--- src/rtl/exe_unit_if.sv ---
// rtl/exe_unit_if.sv - operation/result bus between decode, execute stage and write-back
interface exe_unit_if #(
    parameter int WIDTH = 8
);
    logic             in_valid;
    logic             in_ready;
    logic [WIDTH-1:0] opa;
    logic [WIDTH-1:0] opb;
    logic [3:0]       op;
    logic [3:0]       flag_we;
    logic             out_valid;
    logic [WIDTH-1:0] out_data;
    logic             flag_n;
    logic             flag_z;
    logic             flag_c;
    logic             flag_v;
    logic             busy;

    modport master (
        output in_valid, opa, opb, op, flag_we,
        input  in_ready, out_valid, out_data, flag_n, flag_z, flag_c, flag_v, busy
    );

    modport slave (
        input  in_valid, opa, opb, op, flag_we,
        output in_ready, out_valid, out_data, flag_n, flag_z, flag_c, flag_v, busy
    );
endinterface

--- src/rtl/exe_unit.sv ---
// rtl/exe_unit.sv - execute stage: single-cycle ALU ops, iterative multiply, NZCV flags with per-flag enables
module exe_unit #(
    parameter int WIDTH = 8
) (
    input  logic       clk,
    input  logic       rst,
    exe_unit_if.slave  bus
);
    localparam int CW = $clog2(WIDTH);
    localparam logic [CW-1:0] LAST_ITER = CW'(WIDTH - 1);

    localparam logic [3:0] OP_ADD = 4'd0;
    localparam logic [3:0] OP_SUB = 4'd1;
    localparam logic [3:0] OP_AND = 4'd2;
    localparam logic [3:0] OP_OR  = 4'd3;
    localparam logic [3:0] OP_XOR = 4'd4;
    localparam logic [3:0] OP_NOT = 4'd5;
    localparam logic [3:0] OP_SHL = 4'd6;
    localparam logic [3:0] OP_SHR = 4'd7;
    localparam logic [3:0] OP_ASR = 4'd8;
    localparam logic [3:0] OP_PSB = 4'd9;
    localparam logic [3:0] OP_INC = 4'd10;
    localparam logic [3:0] OP_DEC = 4'd11;
    localparam logic [3:0] OP_MUL = 4'd12;
    localparam logic [3:0] OP_CMP = 4'd13;

    typedef enum logic {
        S_IDLE,
        S_MUL_RUN
    } state_t;

    state_t state_q, state_d;

    logic                 accept;
    logic                 mul_start;
    logic                 mul_last;
    logic [2*WIDTH-1:0]   acc_q;
    logic [2*WIDTH-1:0]   mcand_q;
    logic [2*WIDTH-1:0]   mul_sum;
    logic [WIDTH-1:0]     mplier_q;
    logic [CW-1:0]        cnt_q;
    logic [3:0]           we_q;

    logic                 valid_q;
    logic [WIDTH-1:0]     data_q;
    logic [3:0]           flags_q;

    logic                 subtract;
    logic [WIDTH-1:0]     arith_b;
    logic [WIDTH-1:0]     add_b;
    logic [WIDTH:0]       sum;
    logic                 arith_v;

    logic [WIDTH-1:0]     alu_res;
    logic [WIDTH-1:0]     flag_src;
    logic                 alu_c;
    logic                 alu_v;
    logic                 alu_has_flags;

    logic                 wb_valid;
    logic [WIDTH-1:0]     wb_data;
    logic [3:0]           wb_flags;
    logic [3:0]           wb_we;
    logic                 mul_hi;

    assign accept    = bus.in_valid && (state_q == S_IDLE);
    assign mul_start = accept && (bus.op == OP_MUL);
    assign mul_last  = (state_q == S_MUL_RUN) && (cnt_q == LAST_ITER);

    // One shared adder: subtraction is A + ~B + 1, so carry-out inverted is the borrow
    always_comb begin
        subtract = (bus.op == OP_SUB) || (bus.op == OP_CMP) || (bus.op == OP_DEC);
        arith_b  = ((bus.op == OP_INC) || (bus.op == OP_DEC)) ? {{(WIDTH-1){1'b0}}, 1'b1} : bus.opb;
        add_b    = subtract ? ~arith_b : arith_b;
        sum      = {1'b0, bus.opa} + {1'b0, add_b} + {{WIDTH{1'b0}}, subtract};
        arith_v  = (bus.opa[WIDTH-1] == add_b[WIDTH-1]) && (sum[WIDTH-1] != bus.opa[WIDTH-1]);
    end

    always_comb begin
        alu_res       = '0;
        alu_c         = 1'b0;
        alu_v         = 1'b0;
        alu_has_flags = 1'b1;
        case (bus.op)
            OP_ADD, OP_INC: begin
                alu_res = sum[WIDTH-1:0];
                alu_c   = sum[WIDTH];
                alu_v   = arith_v;
            end
            OP_SUB, OP_DEC: begin
                alu_res = sum[WIDTH-1:0];
                alu_c   = ~sum[WIDTH];
                alu_v   = arith_v;
            end
            OP_CMP: begin
                alu_res = bus.opa;
                alu_c   = ~sum[WIDTH];
                alu_v   = arith_v;
            end
            OP_AND: alu_res = bus.opa & bus.opb;
            OP_OR:  alu_res = bus.opa | bus.opb;
            OP_XOR: alu_res = bus.opa ^ bus.opb;
            OP_NOT: alu_res = ~bus.opa;
            OP_PSB: alu_res = bus.opb;
            OP_SHL: begin
                alu_res = {bus.opa[WIDTH-2:0], 1'b0};
                alu_c   = bus.opa[WIDTH-1];
            end
            OP_SHR: begin
                alu_res = {1'b0, bus.opa[WIDTH-1:1]};
                alu_c   = bus.opa[0];
            end
            OP_ASR: begin
                alu_res = {bus.opa[WIDTH-1], bus.opa[WIDTH-1:1]};
                alu_c   = bus.opa[0];
            end
            default: alu_has_flags = 1'b0;
        endcase
        flag_src = (bus.op == OP_CMP) ? sum[WIDTH-1:0] : alu_res;
    end

    assign mul_sum = acc_q + (mplier_q[0] ? mcand_q : {(2*WIDTH){1'b0}});
    assign mul_hi  = |mul_sum[2*WIDTH-1:WIDTH];

    // Result/flag write-back source: finishing multiply or a single-cycle op accepted now
    always_comb begin
        wb_valid = 1'b0;
        wb_data  = '0;
        wb_flags = 4'b0000;
        wb_we    = 4'b0000;
        if (mul_last) begin
            wb_valid = 1'b1;
            wb_data  = mul_sum[WIDTH-1:0];
            wb_flags = {mul_sum[WIDTH-1], (mul_sum[WIDTH-1:0] == '0), mul_hi, mul_hi};
            wb_we    = we_q;
        end else if (accept && !mul_start) begin
            wb_valid = 1'b1;
            wb_data  = alu_res;
            wb_flags = {flag_src[WIDTH-1], (flag_src == '0), alu_c, alu_v};
            wb_we    = alu_has_flags ? bus.flag_we : 4'b0000;
        end
    end

    always_comb begin
        state_d = state_q;
        case (state_q)
            S_IDLE:    if (mul_start) state_d = S_MUL_RUN;
            S_MUL_RUN: if (mul_last)  state_d = S_IDLE;
            default:   state_d = S_IDLE;
        endcase
    end

    always_ff @(posedge clk or negedge rst) begin
        if (!rst) begin
            state_q <= S_IDLE;
        end else begin
            state_q <= state_d;
        end
    end

    always_ff @(posedge clk or negedge rst) begin
        if (!rst) begin
            valid_q  <= 1'b0;
            data_q   <= '0;
            flags_q  <= 4'b0000;
            acc_q    <= '0;
            mcand_q  <= '0;
            mplier_q <= '0;
            cnt_q    <= '0;
            we_q     <= 4'b0000;
        end else begin
            valid_q <= wb_valid;
            if (wb_valid) begin
                data_q <= wb_data;
            end
            for (int i = 0; i < 4; i++) begin
                if (wb_we[i]) flags_q[i] <= wb_flags[i];
            end
            if (mul_start) begin
                acc_q    <= '0;
                mcand_q  <= {{WIDTH{1'b0}}, bus.opa};
                mplier_q <= bus.opb;
                cnt_q    <= '0;
                we_q     <= bus.flag_we;
            end else if (state_q == S_MUL_RUN) begin
                acc_q    <= mul_sum;
                mcand_q  <= {mcand_q[2*WIDTH-2:0], 1'b0};
                mplier_q <= {1'b0, mplier_q[WIDTH-1:1]};
                cnt_q    <= cnt_q + 1'b1;
            end
        end
    end

    assign bus.in_ready  = (state_q == S_IDLE);
    assign bus.busy      = (state_q == S_MUL_RUN);
    assign bus.out_valid = valid_q;
    assign bus.out_data  = data_q;
    assign bus.flag_n    = flags_q[3];
    assign bus.flag_z    = flags_q[2];
    assign bus.flag_c    = flags_q[1];
    assign bus.flag_v    = flags_q[0];
endmodule

--- src/flat_wrapper.sv ---
// flat-port wrapper written by rule: the top's interface ports become plain ports
module exe_unit_flat 
#(
    parameter int WIDTH = 8
)
  (clk, rst, bus_in_valid, bus_opa, bus_opb, bus_op, bus_flag_we, bus_in_ready, bus_out_valid, bus_out_data, bus_flag_n, bus_flag_z, bus_flag_c, bus_flag_v, bus_busy);
  exe_unit_if #(.WIDTH(WIDTH)) bus_i ();
  input  logic clk;
  input  logic rst;
  input wire logic [$bits(bus_i.in_valid)-1:0] bus_in_valid;
  input wire logic [$bits(bus_i.opa)-1:0] bus_opa;
  input wire logic [$bits(bus_i.opb)-1:0] bus_opb;
  input wire logic [$bits(bus_i.op)-1:0] bus_op;
  input wire logic [$bits(bus_i.flag_we)-1:0] bus_flag_we;
  output wire logic [$bits(bus_i.in_ready)-1:0] bus_in_ready;
  output wire logic [$bits(bus_i.out_valid)-1:0] bus_out_valid;
  output wire logic [$bits(bus_i.out_data)-1:0] bus_out_data;
  output wire logic [$bits(bus_i.flag_n)-1:0] bus_flag_n;
  output wire logic [$bits(bus_i.flag_z)-1:0] bus_flag_z;
  output wire logic [$bits(bus_i.flag_c)-1:0] bus_flag_c;
  output wire logic [$bits(bus_i.flag_v)-1:0] bus_flag_v;
  output wire logic [$bits(bus_i.busy)-1:0] bus_busy;
  assign bus_i.in_valid = bus_in_valid;
  assign bus_i.opa = bus_opa;
  assign bus_i.opb = bus_opb;
  assign bus_i.op = bus_op;
  assign bus_i.flag_we = bus_flag_we;
  assign bus_in_ready = bus_i.in_ready;
  assign bus_out_valid = bus_i.out_valid;
  assign bus_out_data = bus_i.out_data;
  assign bus_flag_n = bus_i.flag_n;
  assign bus_flag_z = bus_i.flag_z;
  assign bus_flag_c = bus_i.flag_c;
  assign bus_flag_v = bus_i.flag_v;
  assign bus_busy = bus_i.busy;
  exe_unit #(.WIDTH(WIDTH)) u_core (.clk(clk), .rst(rst), .bus(bus_i));
endmodule
--- config.mk ---
export PLATFORM = asap7
export DESIGN_NAME = exe_unit_flat
export DESIGN_NICKNAME = d
export VERILOG_FILES = /design/src/rtl/exe_unit_if.sv /design/src/rtl/exe_unit.sv /design/src/flat_wrapper.sv
export SDC_FILE = /design/constraint.sdc
export NUM_CORES = 1
export LEC_CHECK = 0
export BUFFER_PORTS_ARGS = -buffer_cell BUFx2_ASAP7_75t_R
export CORE_ASPECT_RATIO = 2
export CORE_UTILIZATION = 45
export CORNER = BC
export DETAILED_ROUTE_END_ITERATION = 8
export GPL_TIMING_DRIVEN = 0
export HOLD_SLACK_MARGIN = 10.0
export PLACE_DENSITY = 0.63
export SYNTH_ARGS = -nofsm -noshare
export SYNTH_HDL_FRONTEND = slang
export SYNTH_SLANG_ARGS = --single-unit
--- constraint.sdc ---
# times in ps, capacitances in fF
create_clock -name clk -period 580 [get_ports clk]
set_input_delay 116 -clock clk [delete_from_list [all_inputs] [get_ports clk]]
set_output_delay 116 -clock clk [all_outputs]
set_load 2 [all_outputs]
--- asap7_excerpts/config.mk ---
# From asap7/config.mk (excerpt)
# The design's config.mk overrides what is set with ?=.
export DONT_USE_CELLS          = *x1p*_ASAP7* *xp*_ASAP7*
export DONT_USE_CELLS          += SDF* ICG*
export IO_PLACER_H             ?= M4
export IO_PLACER_V             ?= M5
export PLACE_DENSITY ?= 0.60
export MIN_ROUTING_LAYER       ?= M2
export MIN_CLK_ROUTING_LAYER   ?= M4
export MAX_ROUTING_LAYER       ?= M7
--- asap7_excerpts/tech.lef ---
# From asap7/lef/asap7_tech_1x_201209.lef (excerpt)
LAYER M2
  TYPE ROUTING ;
  DIRECTION HORIZONTAL ;
  WIDTH 0.018 ;
  PITCH 0.045 0.036 ;
END M2
LAYER M3
  TYPE ROUTING ;
  DIRECTION VERTICAL ;
  PITCH 0.036 ;
  WIDTH 0.018 ;
END M3
LAYER M4
  TYPE ROUTING ;
  DIRECTION HORIZONTAL ;
  PITCH 0.048 ;
  WIDTH 0.024 ;
END M4
LAYER M5
  TYPE ROUTING ;
  DIRECTION VERTICAL ;
  PITCH 0.048 ;
  WIDTH 0.024 ;
END M5
LAYER M6
  TYPE ROUTING ;
  DIRECTION HORIZONTAL ;
  PITCH 0.064 ;
  WIDTH 0.032 ;
END M6
LAYER M7
  TYPE ROUTING ;
  DIRECTION VERTICAL ;
  PITCH 0.064 ;
  WIDTH 0.032 ;
  TYPE ROUTING ;
  DIRECTION VERTICAL ;
END M7
# From asap7/lef/asap7sc7p5t_28_R_1x_220121a.lef (excerpt)
SITE asap7sc7p5t
  CLASS CORE ;
  SIZE 0.054 BY 0.270 ;
END asap7sc7p5t
--- asap7_excerpts/setRC.tcl ---
# From asap7/setRC.tcl (excerpt)
# Resistance in kohm and capacitance in fF, per um of wire. Final timing uses extracted values instead.
set_layer_rc -layer M2 -resistance 4.62311E-02 -capacitance 1.84542E-01
set_layer_rc -layer M3 -resistance 3.63251E-02 -capacitance 1.53955E-01
set_layer_rc -layer M4 -resistance 2.03083E-02 -capacitance 1.89434E-01
set_layer_rc -layer M5 -resistance 1.93005E-02 -capacitance 1.71593E-01
set_layer_rc -layer M6 -resistance 1.18619E-02 -capacitance 1.76146E-01
set_layer_rc -layer M7 -resistance 1.25311E-02 -capacitance 1.47030E-01
set_wire_rc -signal -resistance 3.23151E-02 -capacitance 1.73323E-01
set_wire_rc -clock -resistance 5.13971E-02 -capacitance 1.44549E-01
--- asap7_excerpts/cells.lib ---
/* Excerpt of the cell library that the flow read, with its values unchanged. It holds, for a
   selection of cell families, the type with the most instances after synthesis of run 1. It also
   covers part of the worst setup path after layout of run 1. Delay tables are given for some arcs
   of that path. Where several tables fit an arc's edges, the slowest sets its delay; tables that
   set no delay on this path are left out. Units and nominal conditions, the same in each file, are
   given once. Other cells, attributes and tables are omitted. */
/* asap7/lib/NLDM/asap7sc7p5t_AO_RVT_FF_nldm_211120.lib.gz */
library (asap7sc7p5t_AO_RVT_FF_nldm_211120) {
  delay_model : table_lookup;
  capacitive_load_unit (1,ff);
  leakage_power_unit : "1pW";
  time_unit : "1ps";
  voltage_unit : "1V";
  nom_temperature : 0;
  nom_voltage : 0.77;
  operating_conditions (PVT_0P77V_0C) {
    process : 1;
    temperature : 0;
    voltage : 0.77;
  }
  cell (AO21x1_ASAP7_75t_R) {
    area : 0.08748;
    leakage_power () {
      value : 82.0151;
    }
    pin (Y) {
      direction : output;
      function : "(A1 * A2) + (B)";
    }
    pin (A1) {
      direction : input;
      capacitance : 0.620008;
      rise_capacitance : 0.620008;
      fall_capacitance : 0.611597;
    }
    pin (A2) {
      direction : input;
      capacitance : 0.634173;
      rise_capacitance : 0.634173;
      fall_capacitance : 0.634001;
    }
    pin (B) {
      direction : input;
      capacitance : 0.634463;
      rise_capacitance : 0.626818;
      fall_capacitance : 0.634463;
    }
  }
}
/* asap7/lib/NLDM/asap7sc7p5t_INVBUF_RVT_FF_nldm_220122.lib.gz */
library (asap7sc7p5t_INVBUF_RVT_FF_nldm_211120) {
  cell (BUFx2_ASAP7_75t_R) {
    area : 0.0729;
    leakage_power () {
      value : 86.9786;
    }
    pin (Y) {
      direction : output;
      function : "A";
    }
    pin (A) {
      direction : input;
      capacitance : 0.577042;
      rise_capacitance : 0.577042;
      fall_capacitance : 0.576706;
    }
  }
  cell (INVx1_ASAP7_75t_R) {
    area : 0.04374;
    leakage_power () {
      value : 32.6162;
    }
    pin (Y) {
      direction : output;
      function : "!A";
    }
    pin (A) {
      direction : input;
      capacitance : 0.683716;
      rise_capacitance : 0.683678;
      fall_capacitance : 0.683716;
    }
  }
}
/* asap7/lib/NLDM/asap7sc7p5t_SIMPLE_RVT_FF_nldm_211120.lib.gz */
library (asap7sc7p5t_SIMPLE_RVT_FF_nldm_250407) {
  lu_table_template (delay_template_7x7) {
    variable_1 : input_net_transition;
    variable_2 : total_output_net_capacitance;
  }
  cell (AND4x1_ASAP7_75t_R) {
    area : 0.10206;
    pin (Y) {
      direction : output;
      function : "(A * B * C * D)";
      timing () {
        related_pin : "C";
        timing_sense : positive_unate;
        timing_type : combinational;
        cell_rise (delay_template_7x7) {
          index_1 ("5, 10, 20, 40, 80, 160, 320");
          index_2 ("0.72, 1.44, 2.88, 5.76, 11.52, 23.04, 46.08");
          values ( \
            "21.228, 24.1138, 28.9572, 37.3467, 52.886, 83.1932, 143.601", \
            "21.9798, 24.868, 29.7015, 38.0986, 53.6316, 83.9564, 144.355", \
            "23.4164, 26.2972, 31.1271, 39.5331, 55.0666, 85.3881, 145.799", \
            "25.615, 28.5882, 33.5261, 42.048, 57.6613, 87.979, 148.364", \
            "29.1102, 32.1489, 37.1619, 45.7675, 61.5482, 92.0354, 152.426", \
            "34.3787, 37.5717, 42.7477, 51.4943, 67.2519, 97.8454, 158.496", \
            "41.9928, 45.6135, 51.1884, 60.309, 76.4172, 107.058, 167.746" \
          );
        }
      }
    }
    pin (A) {
      direction : input;
      capacitance : 0.65759;
      rise_capacitance : 0.656388;
      fall_capacitance : 0.65759;
    }
    pin (B) {
      direction : input;
      capacitance : 0.613859;
      rise_capacitance : 0.613859;
      fall_capacitance : 0.603316;
    }
    pin (C) {
      direction : input;
      capacitance : 0.612111;
      rise_capacitance : 0.612111;
      fall_capacitance : 0.600632;
    }
    pin (D) {
      direction : input;
      capacitance : 0.630056;
      rise_capacitance : 0.630056;
      fall_capacitance : 0.617848;
    }
  }
  cell (FAx1_ASAP7_75t_R) {
    area : 0.20412;
    pin (CON) {
      direction : output;
      function : "(!A * !B) + (!A * !CI) + (!B * !CI)";
    }
    pin (SN) {
      direction : output;
      function : "(A * B * !CI) + (A * !B * CI) + (!A * B * CI) + (!A * !B * !CI)";
      timing () {
        related_pin : "CI";
        timing_sense : positive_unate;
        timing_type : combinational;
        when : "(A * !B)";
        cell_rise (delay_template_7x7) {
          index_1 ("5, 10, 20, 40, 80, 160, 320");
          index_2 ("0.72, 1.44, 2.88, 5.76, 11.52, 23.04, 46.08");
          values ( \
            "25.2989, 34.1257, 51.5621, 86.2676, 155.573, 294.061, 571.145", \
            "26.6817, 35.5693, 53.0608, 87.8148, 157.111, 295.631, 572.343", \
            "29.3073, 38.3929, 56.0334, 90.845, 160.242, 298.621, 575.542", \
            "33.3729, 43.3917, 61.7854, 96.9287, 166.413, 304.866, 581.686", \
            "39.1157, 50.5266, 71.0617, 108.455, 178.766, 317.382, 594.239", \
            "46.3712, 59.7343, 83.8411, 126.162, 201.722, 342.329, 619.291", \
            "55.4028, 71.3028, 99.82, 149.57, 235.904, 388.049, 669.512" \
          );
        }
      }
    }
    pin (A) {
      direction : input;
      capacitance : 2.04328;
      rise_capacitance : 2.04328;
      fall_capacitance : 2.0414;
    }
    pin (B) {
      direction : input;
      capacitance : 2.24198;
      rise_capacitance : 2.23871;
      fall_capacitance : 2.24198;
    }
    pin (CI) {
      direction : input;
      capacitance : 1.65129;
      rise_capacitance : 1.64904;
      fall_capacitance : 1.65129;
    }
  }
  cell (NOR2x1_ASAP7_75t_R) {
    area : 0.08748;
    cell_leakage_power : 45.8729;
    leakage_power () {
      value : 45.8729;
    }
    pin (Y) {
      direction : output;
      function : "(!A * !B)";
    }
    pin (A) {
      direction : input;
      capacitance : 1.08944;
      rise_capacitance : 1.05275;
      fall_capacitance : 1.08944;
    }
    pin (B) {
      direction : input;
      capacitance : 1.10419;
      rise_capacitance : 1.10419;
      fall_capacitance : 1.10223;
    }
  }
}
/* asap7/lib/NLDM/asap7sc7p5t_SEQ_RVT_FF_nldm_220123.lib */
library (asap7sc7p5t_SEQ_RVT_FF_nldm_220123) {
  cell (DFFASRHQNx1_ASAP7_75t_R) {
    area : 0.37908;
    leakage_power () {
      value : 190.671;
    }
    pin (QN) {
      direction : output;
      function : "IQN";
    }
    pin (CLK) {
      direction : input;
      capacitance : 0.503152;
      rise_capacitance : 0.503152;
      fall_capacitance : 0.502958;
    }
    pin (D) {
      direction : input;
      capacitance : 0.623429;
      rise_capacitance : 0.623429;
      fall_capacitance : 0.620511;
    }
    pin (RESETN) {
      direction : input;
      capacitance : 0.802909;
      rise_capacitance : 0.802909;
      fall_capacitance : 0.800303;
    }
    pin (SETN) {
      direction : input;
      capacitance : 1.16446;
      rise_capacitance : 1.16211;
      fall_capacitance : 1.16446;
    }
    ff (IQN,IQNN) {
      clear : "!SETN";
      clocked_on : "CLK";
      next_state : "!D";
      preset : "!RESETN";
    }
  }
}
Use of the excerpt's cells after synthesis of run 1
cells by type
  library cell                   count  total area (µm²)
  INVx1                          67     2.931
  DFFASRHQNx1                    61     23.124
  BUFx2                          43     3.135
  NOR2x1                         38     3.324
  AO21x1                         36     3.149
  AND4x1                         11     1.123
  FAx1                           3      0.612
  types not in the excerpt (41)  386    46.598
  total                          645    83.995

Worst setup path after layout of run 1, arc by arc
Extracted parasitics: loads include the wires, and delays are computed at the effective capacitance, not at the whole load.

launch
  path type = input port to flip-flop
  input arrival = 116.0 ps

arc by arc
  library cell  arc     edges       wire delay to the input (ps)  input slew (ps)  load (fF)  cell delay (ps)
  BUFx2         A->Y    fall->fall  0.0                           0.1              5.91       17.8
  BUFx6f        A->Y    fall->fall  0.6                           18.5             8.95       18.8
  MAJx2         B->Y    fall->fall  0.6                           12.1             4.23       26.8
  AO221x1       A2->Y   fall->fall  0.5                           16.7             3.20       30.8
  OA33x2        A3->Y   fall->fall  0.5                           21.6             0.84       31.4
  AO32x1        A2->Y   fall->fall  0.1                           10.3             3.05       28.3
  MAJx2         C->Y    fall->fall  0.3                           20.2             2.65       25.4
  AO221x2       A2->Y   fall->fall  0.2                           12.1             3.18       30.4
  NAND2x1       A->Y    fall->rise  0.5                           15.3             1.75       14.0
  FAx1          CI->SN  rise->rise  0.1                           17.5             3.81       65.7
  NOR2x1        B->Y    rise->fall  0.6                           81.2             0.55       13.1
  AO32x1        B1->Y   fall->fall  0.0                           16.4             1.17       25.2
  NAND2x1       B->Y    fall->rise  0.1                           11.0             0.87       8.5
  AND4x1        C->Y    rise->rise  0.1                           16.8             2.72       30.0
  AND4x1        C->Y    rise->rise  0.3                           22.4             1.66       27.2
  AND4x1        C->Y    rise->rise  0.4                           16.9             0.75       23.1
  AND3x1        C->Y    rise->rise  0.1                           10.7             2.23       22.7
  OA31x2        A2->Y   rise->rise  0.8                           18.9             0.76       22.1

end of the path
  arrival time = 583.0 ps
  required time = 612.9 ps
  setup slack = 29.9 ps

==> metrics list, run 1 <==
- Antenna diode count: 0
- Share of async-settable or async-resettable flops after synthesis: between 90% and 100%
* Setup repair bufs after CTS: 0
- Routed length on M4: 110 µm
- The number of pins exceeding their max-slew limit in the final report came to 0.
- TritonCTS clock tree: done
- The worst setup path is of the input pin to flop kind.
- In this run the cell area of the synthesized design comes to about 84 µm².
- Leakage power total: 51.75 nW
* Congestion Overflow GR: 0
- Across all setup checks in the final design, the least slack found is between 20 and 30 ps.
- Setup-violating endpoint count in the final report: 0
- The detail route stage leaves a number of antenna-violating nets equal to 0.
- Layout Cell Area excl Fill: ~96 µm²
- TritonCTS created 9 clock buffers.
- Final GP Congestion: around 0.56
* Peak supply drop: between 2000 and 2500 µV
- In the final timing run, aggregate negative setup slack is 0 ps.
- Clock latency on the worst-skew pair: roughly 48 ps
* Placed cells: approximately 880
- The multi-input combinational cells in the finished layout cover a total of about 54 µm².
- Routed wirelength normalized by instance count: ~2.4 µm
* Nature of the critical path endpoint: flop
- In the detailed route, the total length drawn on M3 is about 1400 µm.
- The routed layout has ~6700 vias.
- The worst register-to-register path has a setup slack of roughly 190 ps.
- Number of remaining DRC errors: 0
- The die covers around 250 µm².
- From bottom edge to top edge, the die measures ~21 µm.
- Post-layout nets: between 700 and 800
* Post-detailed-route via-to-cell ratio: 7.422
- In the final layout, the share of cells above drive strength 1 is around 33%.
- The final hold violation count was 0.
* Number of violations reported at the end of detailed-routing iteration 0: 171
- Max-cap violations in this run came to 0.
- Layout overhead on the synthesized area: 13.85%
- In this run the tool buffered the top-level ports with 37 buffer cells.
- Final Hold Slack: 39.46 ps
* Status: complete, no violations
- Among all flip-flop cells after synthesis, the most frequent one is DFFASRHQNx1_ASAP7_75t_R.
- Ys Warns: 1
- Number of distinct library cell variants in the gate-level netlist after synthesis: 48
* Clock period minus worst slack: roughly 550 ps
- Core utilization of the finished layout: roughly half
- The clock passes through at most 2 buffers.
- Worst EP arrival: about 600 ps
- X dimension of the die: 11.66 µm
- For the pin with the worst max-slew slack, the measured transition is about 250 ps.
- OpenSTA, run right after detailed placement, puts the worst setup slack at -12.56 ps.
- Counting every sink on the clock net gives 61.
- Entering global routing, the biggest net connects between 60 and 70 pins.
- Power density normalized to cell area: 10050 mW/mm²
- Clock slew seen by the registers of the worst setup and hold paths: between 15 and 20 ps
* Core footprint: 184.3 µm²
* Vias in the first global route: between 6000 and 7000
* Final setup skew: about 3.3 ps
- Worst Path Max Fanout: 10
- Endpoint required time on the critical path: a little over 600 ps
- Detailed Route WL: roughly 2200 µm
* Hpwl dp: approximately 1800 µm
- Ports: 42
- Filler cell count in the final layout: ~1000
- Critical path launch point type: input pin
- CTS Root Buffer Type: BUFx4_ASAP7_75t_R
- Final total power: 0.9615 mW
- Before antenna repair, the detailed router went through 4 iterations.
- Sequential elements use 27.53% of the synthesized area.
* M4 GRT Util: between 1.5 and 2%
- Timing would allow up to roughly 1800 MHz.
- Excluding fillers, the count of instances in the completed layout stands at 900.
- M2 layer wirelength in the final routing: 597 µm
* Number of storage elements in the synthesis netlist: 61
* All-Layer GR Usage: a little over a tenth
- The number of gates resized after CTS was 0.
* Starting utilization of the core area: 45.58%
- Post-route fraction of the period consumed by the critical path: between 90% and 100%
- Worst slew margin relative to its limit: 22.13%
- Class of the worst hold path: flop to flop
* Average cell area after synthesis: 0.1302 µm²
- Hold repair after CTS inserted 0 buffers.
* # H-tree levels: 3
* RSZ-0062 raised after global routing: no
- Area taken by flip-flops and latches: 23.12 µm²
- In this run the most used layer during global routing was M3.
* Number of placement rows: a little over 70
- Global-route wire length before repair: about 3300 µm
* Global routing usage on M2: between 10% and 20%
- In the synthesized netlist, the number of instances is 645.
- Post-Place Cell Area: just over 90 µm²
- M3 capacity usage during global routing: about 28%
==> synth_stat cells (14+ instances only) <==
master | n | area, µm²
INVx1_ASAP7_75t_R | 67 | 2.931
DFFASRHQNx1_ASAP7_75t_R | 61 | 23.12
BUFx2_ASAP7_75t_R | 43 | 3.135
NOR2x1_ASAP7_75t_R | 38 | 3.324
AO21x1_ASAP7_75t_R | 36 | 3.149
OR3x1_ASAP7_75t_R | 34 | 2.974
OAI21x1_ASAP7_75t_R | 33 | 3.849
AO221x1_ASAP7_75t_R | 31 | 4.520
XNOR2x2_ASAP7_75t_R | 31 | 4.972
AND3x1_ASAP7_75t_R | 30 | 2.624
AND2x2_ASAP7_75t_R | 28 | 2.449
NAND2x1_ASAP7_75t_R | 27 | 2.362
AO32x1_ASAP7_75t_R | 15 | 1.750
OR2x2_ASAP7_75t_R | 15 | 1.312
MAJx2_ASAP7_75t_R | 14 | 1.837
==> cell families (layout without fill, tap and decap cells) <==
kind of cell | count (synthesis) | count (layout) | synth area share (%)
and+or+nand+nor | 200 | 200 | 21.68
AOI/OAI and AO/OA | 194 | 194 | 29.51
xor gates and xnor gates | 50 | 50 | 9.651
adders and majority gates | 17 | 17 | 2.916
other | 1 | 61 | 0.05207
buffers and inverters | 122 | 175 | 8.662
DFF | 61 | 61 | 27.53
==> cells in the final DEF (no fill, tap or decap), types with 4 or more instances in the layout <==
cell type,instances
BUFx2_ASAP7_75t_R,81
INVx1_ASAP7_75t_R,67
DFFASRHQNx1_ASAP7_75t_R,61
TIEHIx1_ASAP7_75t_R,61
NOR2x1_ASAP7_75t_R,38
AO21x1_ASAP7_75t_R,36
OR3x1_ASAP7_75t_R,34
OAI21x1_ASAP7_75t_R,33
XNOR2x2_ASAP7_75t_R,31
AO221x1_ASAP7_75t_R,31
AND3x1_ASAP7_75t_R,30
AND2x2_ASAP7_75t_R,28
NAND2x1_ASAP7_75t_R,27
AO32x1_ASAP7_75t_R,15
OR2x2_ASAP7_75t_R,15
MAJx2_ASAP7_75t_R,14
OAI22x1_ASAP7_75t_R,13
XOR2x2_ASAP7_75t_R,13
OA21x2_ASAP7_75t_R,12
AND4x1_ASAP7_75t_R,11
AOI211x1_ASAP7_75t_R,11
BUFx4_ASAP7_75t_R,9
OA22x2_ASAP7_75t_R,8
AOI21x1_ASAP7_75t_R,8
OR4x1_ASAP7_75t_R,7
BUFx3_ASAP7_75t_R,6
AO22x1_ASAP7_75t_R,5
AOI22x1_ASAP7_75t_R,5
AND5x1_ASAP7_75t_R,4
XNOR2x1_ASAP7_75t_R,4
BUFx12_ASAP7_75t_R,4
==> path summary, 6_finish.rpt <==
| kind | cells past startpoint | to | start |
|---|---|---|---|
| max | 18 | u_core.flags_q[2] | bus_op[2] |
| min | 1 | u_core.flags_q[3] | u_core.flags_q[3] |
| max reg2reg | 15 | u_core.flags_q[1] | u_core.mplier_q[0] |
| min reg2reg | 1 | u_core.flags_q[3] | u_core.flags_q[3] |
| max in group asynchronous | 1 | u_core.acc_q[5] | rst |
| min in group asynchronous | 1 | u_core.acc_q[12] | rst |
==> report_power, final <==
part / total, mW / internal, mW / switching, mW
Combinational: 0.532 / 0.233 / 0.299
Clock: 0.154 / 0.0937 / 0.0606
Sequential: 0.275 / 0.224 / 0.0511
Total: 0.961 / 0.551 / 0.411
==> cell type report <==
cell class	instances	share of cell area (%)
flip-flops and latches	61	24.18
repair buffers	37	2.821
multi-input cells	461	56.00
clock buffers	15	2.195
well taps	142	4.330
inverters	69	3.202
plain buffers	53	4.406
clock inverters	1	0.07623
tie cells	61	2.790
==> registers in the layout (all words and copies together) (netlist names) <==
signal,flops
u_core.mplier_q,8
u_core.acc_q,16
u_core.bus.out_data,8
u_core.we_q,4
u_core.mcand_q,16
u_core.flags_q,4
u_core.cnt_q,3
u_core.bus.busy,1
u_core.bus.out_valid,1
==> worst max-delay path, stage by stage <==
cell and delay [ps]:
BUFx2_ASAP7_75t_R 18, BUFx6f_ASAP7_75t_R 19, MAJx2_ASAP7_75t_R 27, AO221x1_ASAP7_75t_R 31, OA33x2_ASAP7_75t_R 31, AO32x1_ASAP7_75t_R 28, MAJx2_ASAP7_75t_R 25, AO221x2_ASAP7_75t_R 30
NAND2x1_ASAP7_75t_R 14, FAx1_ASAP7_75t_R 66, NOR2x1_ASAP7_75t_R 13, AO32x1_ASAP7_75t_R 25, NAND2x1_ASAP7_75t_R 8, AND4x1_ASAP7_75t_R 30, AND4x1_ASAP7_75t_R 27, AND4x1_ASAP7_75t_R 23
AND3x1_ASAP7_75t_R 23, OA31x2_ASAP7_75t_R 22
==> layer usage <==
layer	part of all wire (%)	vias to the layer above
M7	0	-
M6	0	0
M5	5.7	0
M4	5.0	69
M3	62	314
M2	27	3856
M1	-	2441
No activity file was read; power rests on OpenSTA's default activity.
==> inputs of run 2 (changes only) <==
- CELL_PAD_IN_SITES_DETAIL_PLACEMENT: not set -> 0
- CELL_PAD_IN_SITES_GLOBAL_PLACEMENT: not set -> 1
- PLACE_DENSITY: 0.63 -> 0.76
- REMOVE_ABC_BUFFERS: not set -> 1
==> run 2 against run 1 <==
Effect of this change:
- sequential cell count is the same
- critical path depth grew 1
- sequential share of layout area grew 0.81 points
- cell area shrank 3.2%
- largest cell class unchanged
==> metrics list, run 2 (synthesized netlist as in run 1, its figures left out) <==
* Port Buf Inserts: 41 (+11%)
* Detailed Route WL: 2051 µm (-6.4%)
- Final Hold Slack: 39.21 ps (-0.2420 ps)
- The largest net degree at the start of global routing came to 62 (unchanged).
- Setup repair after global routing left no endpoint under its margin.
- The leakage power total was 49.17 nW (-5.0%).
* Die span in y: 21.32 µm (unchanged)
- Number of remaining DRC errors: 0 (unchanged)
- The clock-pin slew of the registers on the worst-case setup and hold paths is 16 ps (about the same).
* Starting utilization of the core area: 45.58% (unchanged)
- Slew @ Worst Pin: 254.5 ps (+5.280 ps)
- Clock tree sinks: 61 (unchanged)
- CTS Buf Count: 9 (unchanged)
- The overall via count from detail_route is 6378 (-4.5%).
* Final setup skew: 3.027 ps (-0.2458 ps)
- The most critical setup path has its startpoint at bus_op[2].
- The flow ran to the end, and the final reports show no timing, DRC or antenna violations.
- Ports: 42 (unchanged)
- The worst slew margin relative to its limit came to 20.48% (-1.7 points).
* Setup-violating endpoint count in the final report: 0 (unchanged)
- The tree is rooted in a BUFx4_ASAP7_75t_R.
- Clock latency on the worst-skew pair: 48 ps (about the same)
- The final period demand of the worst path came to 570.5 ps (+20.40 ps).
- Layout Cell Area excl Fill: 92.52 µm² (-3.2%)
- The count of cells along the worst register-to-register path came to 13 (-2).
- Power density normalized to cell area: 10120 mW/mm² (+0.64%)
- Vias in the first global route: 6008 (-3.5%)
- The area of the die came to 248.6 µm² (unchanged).
* Final GP Congestion: 0.5736 (+3.3%)
- The largest registers in the layout are u_core.acc_q x16, u_core.mcand_q x16.
* Number of violations reported at the end of detailed-routing iteration 0: 163 (-4.7%)
- In this run the worst hold path is classified as flop to flop.
- Number of placement rows: 71 (unchanged)
* Fmax: 1753 MHz (-3.6%)
- The number of nets in the final layout came to 739 (-5.6%).
- Congestion Overflow GR: 0 (unchanged)
- X dimension of the die: 11.66 µm (unchanged)
- Number of hold violations in the final report: 0 (unchanged)
* Peak supply drop: 3272 µV (+34%)
- The count of nets left with antenna violations after detail routing was 0 (unchanged).
* Post-detailed-route via-to-cell ratio: 7.451 (+0.39%)
- The fraction of layout cells with a size suffix above 1 was 28.71% (-3.9 points).
- The most critical setup path has its endpoint at u_core.flags_q[2].
- Hpwl dp: 1562 µm (-12%)
* Critical path launch point type: input pin
* Antenna diode count: 0 (unchanged)
* Worst EP arrival: 604 ps (+21 ps)
- STA classifies the critical path endpoint as a flop.
- Post-Place Cell Area: 90.21 µm² (-3.5%)
- Number of pins exceeding their max-slew limit in the final report: 0 (unchanged)
- The core area is 184.3 µm² (unchanged).
* Longest Clk Path Bufs: 2 (unchanged)
- Worst Path Max Fanout: 22 (+12)
* Endpoint of the worst-slack reg-to-reg timing path: u_core.flags_q[1]
* Endpoint required time on the critical path: 614 ps (about the same)
- The library cell used most frequently in the layout, excluding fill and tap cells, is INVx1_ASAP7_75t_R.
* Post-route fraction of the period consumed by the critical path: 98.36% (+3.5 points)
* CTS Hold Bufs: 0 (unchanged)
* # H-tree levels: 3 (unchanged)
- The wire length of the first global-routing pass is 3139 µm (-5.8%).
- Routed wirelength normalized by instance count: 2.396 µm (-1.6%)
- TritonCTS clock tree: done
- Max_cap viols: 0 (unchanged)
- R2r startpoint: u_core.mplier_q[0]
- Worst Path Class, Setup: input pin to flop
- The combined global-route utilization of all metal layers was 10.13% (-0.69 points).
* Reg-to-reg setup timing slack: 52 ps (-140 ps)
- Layout overhead on the synthesized area: 10.16%
- Drt pass-1 iters: 4 (unchanged)
* Top library cells by usage in the layout, fill and taps aside: INVx1_ASAP7_75t_R, DFFASRHQNx1_ASAP7_75t_R, TIEHIx1_ASAP7_75t_R, BUFx2_ASAP7_75t_R, NOR2x1_ASAP7_75t_R
-- run 2: cell types whose count changed in the layout (fill, tap and decap cells not counted), sizes merged --
cell	change
BUF	-46
INV	+2
-- run 2: area by class of cell --
class | count | area, µm²
Tap cell | 142 | 4.141
Multi-Input combinational cell | 461 | 53.55
Clock buffer | 13 | 1.852
Tie cell | 61 | 2.668
Timing Repair Buffer | 46 | 3.835
Inverter | 69 | 3.091
Fill cell | 1034 | 91.74
Sequential cell | 61 | 23.12
Clock inverter | 3 | 0.2624
-- run 2: repair_timing --
item,in CTS,in global routing
endpoints found under the setup margin,1,1
pin swaps,1,0
gates resized for setup,1,1
setup buffers,2,0
-- run 2: stage by stage --
| stage | total power [mW] | setup TNS, ps | setup slack [ps] | util (%) | std cells |
|---|---|---|---|---|---|
| floorplan | 0.6773 | 0 | 42.18 | - | 652 |
| global placement | 0.7697 | -77.82 | -73.26 | 48.59 | 835 |
| detailed placement | 0.7842 | -86.07 | -75.89 | 48.96 | 838 |
| CTS | 0.9368 | 0 | 14.07 | 50.21 | 856 |
| global route | 0.9668 | 0 | 0.7222 | 50.21 | 856 |
| finish | 0.9362 | 0 | 9.519 | 50.21 | 856 |
-- run 2: worst min-delay path by stage --
stage | start | endpoint | slack, ps | depth (start not counted)
after CTS | u_core.flags_q[3] | u_core.flags_q[3] | 39 | 1
after floorplan | u_core.flags_q[3] | u_core.flags_q[3] | 37 | 1
final | u_core.flags_q[3] | u_core.flags_q[3] | 39 | 1
after global routing | u_core.flags_q[3] | u_core.flags_q[3] | 40 | 1
after detailed placement | u_core.flags_q[3] | u_core.flags_q[3] | 39 | 1
after global placement | u_core.flags_q[3] | u_core.flags_q[3] | 39 | 1
-- run 2: where the power goes --
part	switching, mW	total [mW]	internal [mW]
logic	0.242	0.462	0.220
clock network	0.0642	0.150	0.0863
registers	0.0991	0.323	0.224
total	0.405	0.936	0.531
-- run 2: per-layer routing --
layer | up-vias | GRT usage, % | wire, µm
M6 | 0 | 0 | 0
M1 | 2352 | - | -
M2 | 3654 | 17.67 | 609
M5 | 0 | 3.857 | 86
M4 | 59 | 1.839 | 117
M7 | - | 0 | 0
M3 | 313 | 24.91 | 1237
-- run 2: worst max-delay path, cell delays in order --
cell                 delay, ps
BUFx2_ASAP7_75t_R           37
INVx2_ASAP7_75t_R           34
AND2x2_ASAP7_75t_R          30
AO221x1_ASAP7_75t_R         28
OA33x2_ASAP7_75t_R          30
AO32x1_ASAP7_75t_R          29
MAJx2_ASAP7_75t_R           26
AO221x2_ASAP7_75t_R         31
NAND2x1_ASAP7_75t_R         16
FAx1_ASAP7_75t_R            34
BUFx3_ASAP7_75t_R           20
NOR2x1_ASAP7_75t_R           7
AO32x1_ASAP7_75t_R          25
NAND2x1_ASAP7_75t_R          8
AND4x1_ASAP7_75t_R          30
AND4x1_ASAP7_75t_R          25
AND4x1_ASAP7_75t_R          22
AND3x1_ASAP7_75t_R          21
OA31x2_ASAP7_75t_R          21
==> inputs of run 3 (changes only) <==
- CELL_PAD_IN_SITES_DETAIL_PLACEMENT: 0 -> not set
- CELL_PAD_IN_SITES_GLOBAL_PLACEMENT: 1 -> not set
- PLACE_DENSITY: 0.76 -> 0.63
- TNS_END_PERCENT: not set -> 50
==> run 3 against run 2 <==
Effect of this change:
- critical path depth unchanged
- critical endpoint unchanged
- global-route usage decreased by 0.086 points
- combinational power is 2% lower
- final cell count decreased by 0.12%
- worst hold slack improved by 0.32 ps
- first-iteration DRC count increased by 29%
- total power down 2.1%
- clock power is 10% lower
- largest power group unchanged
- worst setup slack gained 1.9 ps
- via count is 0.34% lower
- largest cell class unchanged
==> metrics list, run 3 (synthesized netlist as in run 1, its figures left out) <==
- The flow ran to the end, and the final reports show no timing, DRC or antenna violations.
- The share of the clock period used by the worst path came to 98.04% (-0.32 points).
- The worst stage delay on the critical path came to 35 ps (-3 ps).
* Port Buf Inserts: 41 (unchanged)
- Max_cap viols: 0 (unchanged)
- The maximum level of the CTS H-tree is 3 (unchanged).
- The total buffers and inverters traversed by the critical path was 3 (unchanged).
* Clock latency on the worst-skew pair: 48 ps (about the same)
* Longest Clk Path Bufs: 2 (unchanged)
- Routed wirelength normalized by instance count: 2.378 µm (-0.76%)
* Worst Path Class, Setup: input pin to flop
- Power density normalized to cell area: 9954 mW/mm² (-1.6%)
- Clock period minus worst slack: 568.6 ps (-1.855 ps)
- Vias in the first global route: 6177 (+2.8%)
- Core footprint: 184.3 µm² (unchanged)
- Congestion Overflow GR: 0 (unchanged)
- The CTS sink count came to 61 (unchanged).
* Largest net degree at the start of global routing: 62 (unchanged)
- The worst hold path cell count came to 1 (unchanged).
- The horizontal die dimension came to 11.66 µm (unchanged).
- Ports: 42 (unchanged)
- The count of nets left with antenna violations after detail routing came to 0 (unchanged).
* Share of final-layout standard cells stronger than drive strength 1: 28.61% (-0.10 points)
* Core utilization of the finished layout: 49.99% (-0.22 points)
- In the final layout, the registers with the most flip-flops are u_core.acc_q x16, u_core.mcand_q x16.
- The count of unresolved DRC violations after routing is 0 (unchanged).
* Critical path launch point type: input pin
- Worst Path Max Fanout: 16 (-27%)
* Die span in y: 21.32 µm (unchanged)
* CTS Hold Bufs: 0 (unchanged)
- The worst register-to-register path begins at u_core.mplier_q[0].
- The number of nets in the final layout is 738 (-0.14%).
* CTS Root Buffer Type: BUFx4_ASAP7_75t_R
- The min-delay analysis places its worst path in the category flop to flop.
* Most common library cell in the layout ignoring fill and taps: INVx1_ASAP7_75t_R
- Number of pins exceeding their max-slew limit in the final report: 0 (unchanged)
- The final hold violation count is 0 (unchanged).
- Number of placement rows: 71 (unchanged)
- The count of cells along the worst register-to-register path came to 13 (unchanged).
- Min-delay src: u_core.flags_q[3]
- Endpoint required time on the critical path: 613 ps (about the same)
* Antenna diode count: 0 (unchanged)
- The number of CTS-inserted buffers was 9 (unchanged).
- The number of placed cells counting well taps was 837 (-0.12%).
- The area of the die was 248.6 µm² (unchanged).
- Counting stages on the worst path, the most repeated cell is AND4x1_ASAP7_75t_R.
- Final GP Congestion: 0.5711 (-0.44%)
- All-Layer GR Usage: 10.04% (-0.086 points)
- The worst slew margin relative to its limit was 19.45% (-1.0 points).
* Post-detailed-route via-to-cell ratio: 7.434 (-0.23%)
- Number of violations reported at the end of detailed-routing iteration 0: 211 (+29%)
- Final setup skew: 2.878 ps (-0.1495 ps)
* Leakage power total: 48.60 nW (-1.2%)
* CP delay by family, top: compound AO/OA/AOI/OAI gates
* Peak supply drop: 3058 µV (-6.5%)
* Fmax: 1759 MHz (+0.33%)
* Global-route wire length before repair: 3158 µm (+0.61%)
* Endpoint of the worst-slack reg-to-reg timing path: u_core.flags_q[0]
- Total via count after detailed routing: 6356 (-0.34%)
- The clock-pin slew of the registers on the worst-case setup and hold paths came to 16 ps (about the same).
* TritonCTS clock tree: done
- The worst setup path is captured at a flop.
* RSZ-0062 raised after global routing: no
- Starting utilization of the core area: 45.58% (unchanged)
- Library cell contributing the largest single delay on the critical path: FAx1_ASAP7_75t_R
- Worst Hold End: u_core.flags_q[3]
- The final HPWL from detailed placement is 1543 µm (-1.2%).
- Detailed Route WL: 2033 µm (-0.88%)
- The setup violation total in the final timing report was 0 (unchanged).
* Drt pass-1 iters: 4 (unchanged)
* List of cells traversed by the critical path: BUFx2 -> INVx3 -> MAJx2 -> AO221x1 -> OA33x2 -> AO32x1 -> MAJx2 -> AO221x2 -> NAND2x1 -> FAx1 -> BUFx3 -> NOR2x1 -> AO32x1 -> NAND2x1 -> AND4x1 -> AND4x1 -> AND4x1 -> AND3x1 -> OA31x2
- The critical path arrival is 602 ps (-2 ps).
* Reg-to-reg setup timing slack: 53 ps (about the same)
- Layout overhead on the synthesized area: 9.669%
- Top library cells by usage in the layout, fill and taps aside: INVx1_ASAP7_75t_R, DFFASRHQNx1_ASAP7_75t_R, TIEHIx1_ASAP7_75t_R, BUFx2_ASAP7_75t_R, NOR2x1_ASAP7_75t_R
- Slew @ Worst Pin: 257.8 ps (+3.298 ps)
- Count of non-filler cells in the finished layout: 855 (-0.12%)
-- run 3: what timing repair did --
item,CTS,global route
endpoints found under the setup margin,1,1
resized for setup,1,2
pin swaps,1,0
cloned,0,0
setup buffers,2,0
-- run 3: per-stage QoR --
| step | setup slack, ps | area [µm²] | hold WS, ps | setup TNS, ps | total power, mW |
|---|---|---|---|---|---|
| 2_1_floorplan | 42.18 | 82.41 | 36.85 | 0 | 0.6773 |
| 3_3_place_gp | -72.68 | 89.54 | 39.36 | -74.53 | 0.7687 |
| 3_5_place_dp | -75.36 | 90.00 | 39.35 | -81.45 | 0.7802 |
| 4_1_cts | 11.91 | 92.09 | 39.53 | 0 | 0.9180 |
| 5_1_grt | 5.148 | 92.12 | 39.98 | 0 | 0.9472 |
| 6_report | 11.37 | 92.12 | 39.53 | 0 | 0.9169 |
-- run 3: worst max path at each step --
stage,endpoint,slack (ps),depth (start not counted),start
6_report,u_core.flags_q[2],11,19,bus_op[3]
2_1_floorplan,u_core.flags_q[2],42,17,bus_op[2]
4_1_cts,u_core.flags_q[2],12,19,bus_op[0]
5_1_grt,u_core.flags_q[2],5,19,bus_op[3]
3_5_place_dp,u_core.flags_q[2],-75,18,bus_op[2]
3_3_place_gp,u_core.flags_q[2],-73,18,bus_op[2]
-- run 3: per-layer routing --
layer	global-route usage, %	up-vias	routed length (µm)
M1	-	2349	-
M2	17.08	3616	591
M3	25.32	326	1233
M4	1.323	65	113
M5	3.971	0	95
M6	0	0	0
M7	0	-	0
-- run 3: layout make-up --
class                   count  area (µm²)
fillers                   996       92.15
tie cells                  61       2.668
multi-input cells         461       53.55
repair buffers             45       3.630
well taps                 142       4.141
clock buffers              12       1.560
clock inverters             4      0.3353
inverters                  69       3.106
flip-flops and latches     61       23.12
-- run 3: power by group --
group	switching [mW]	internal (mW)	total, mW
registers	0.103	0.224	0.327
logic	0.237	0.217	0.454
clock network	0.0636	0.0718	0.135
total	0.403	0.514	0.917
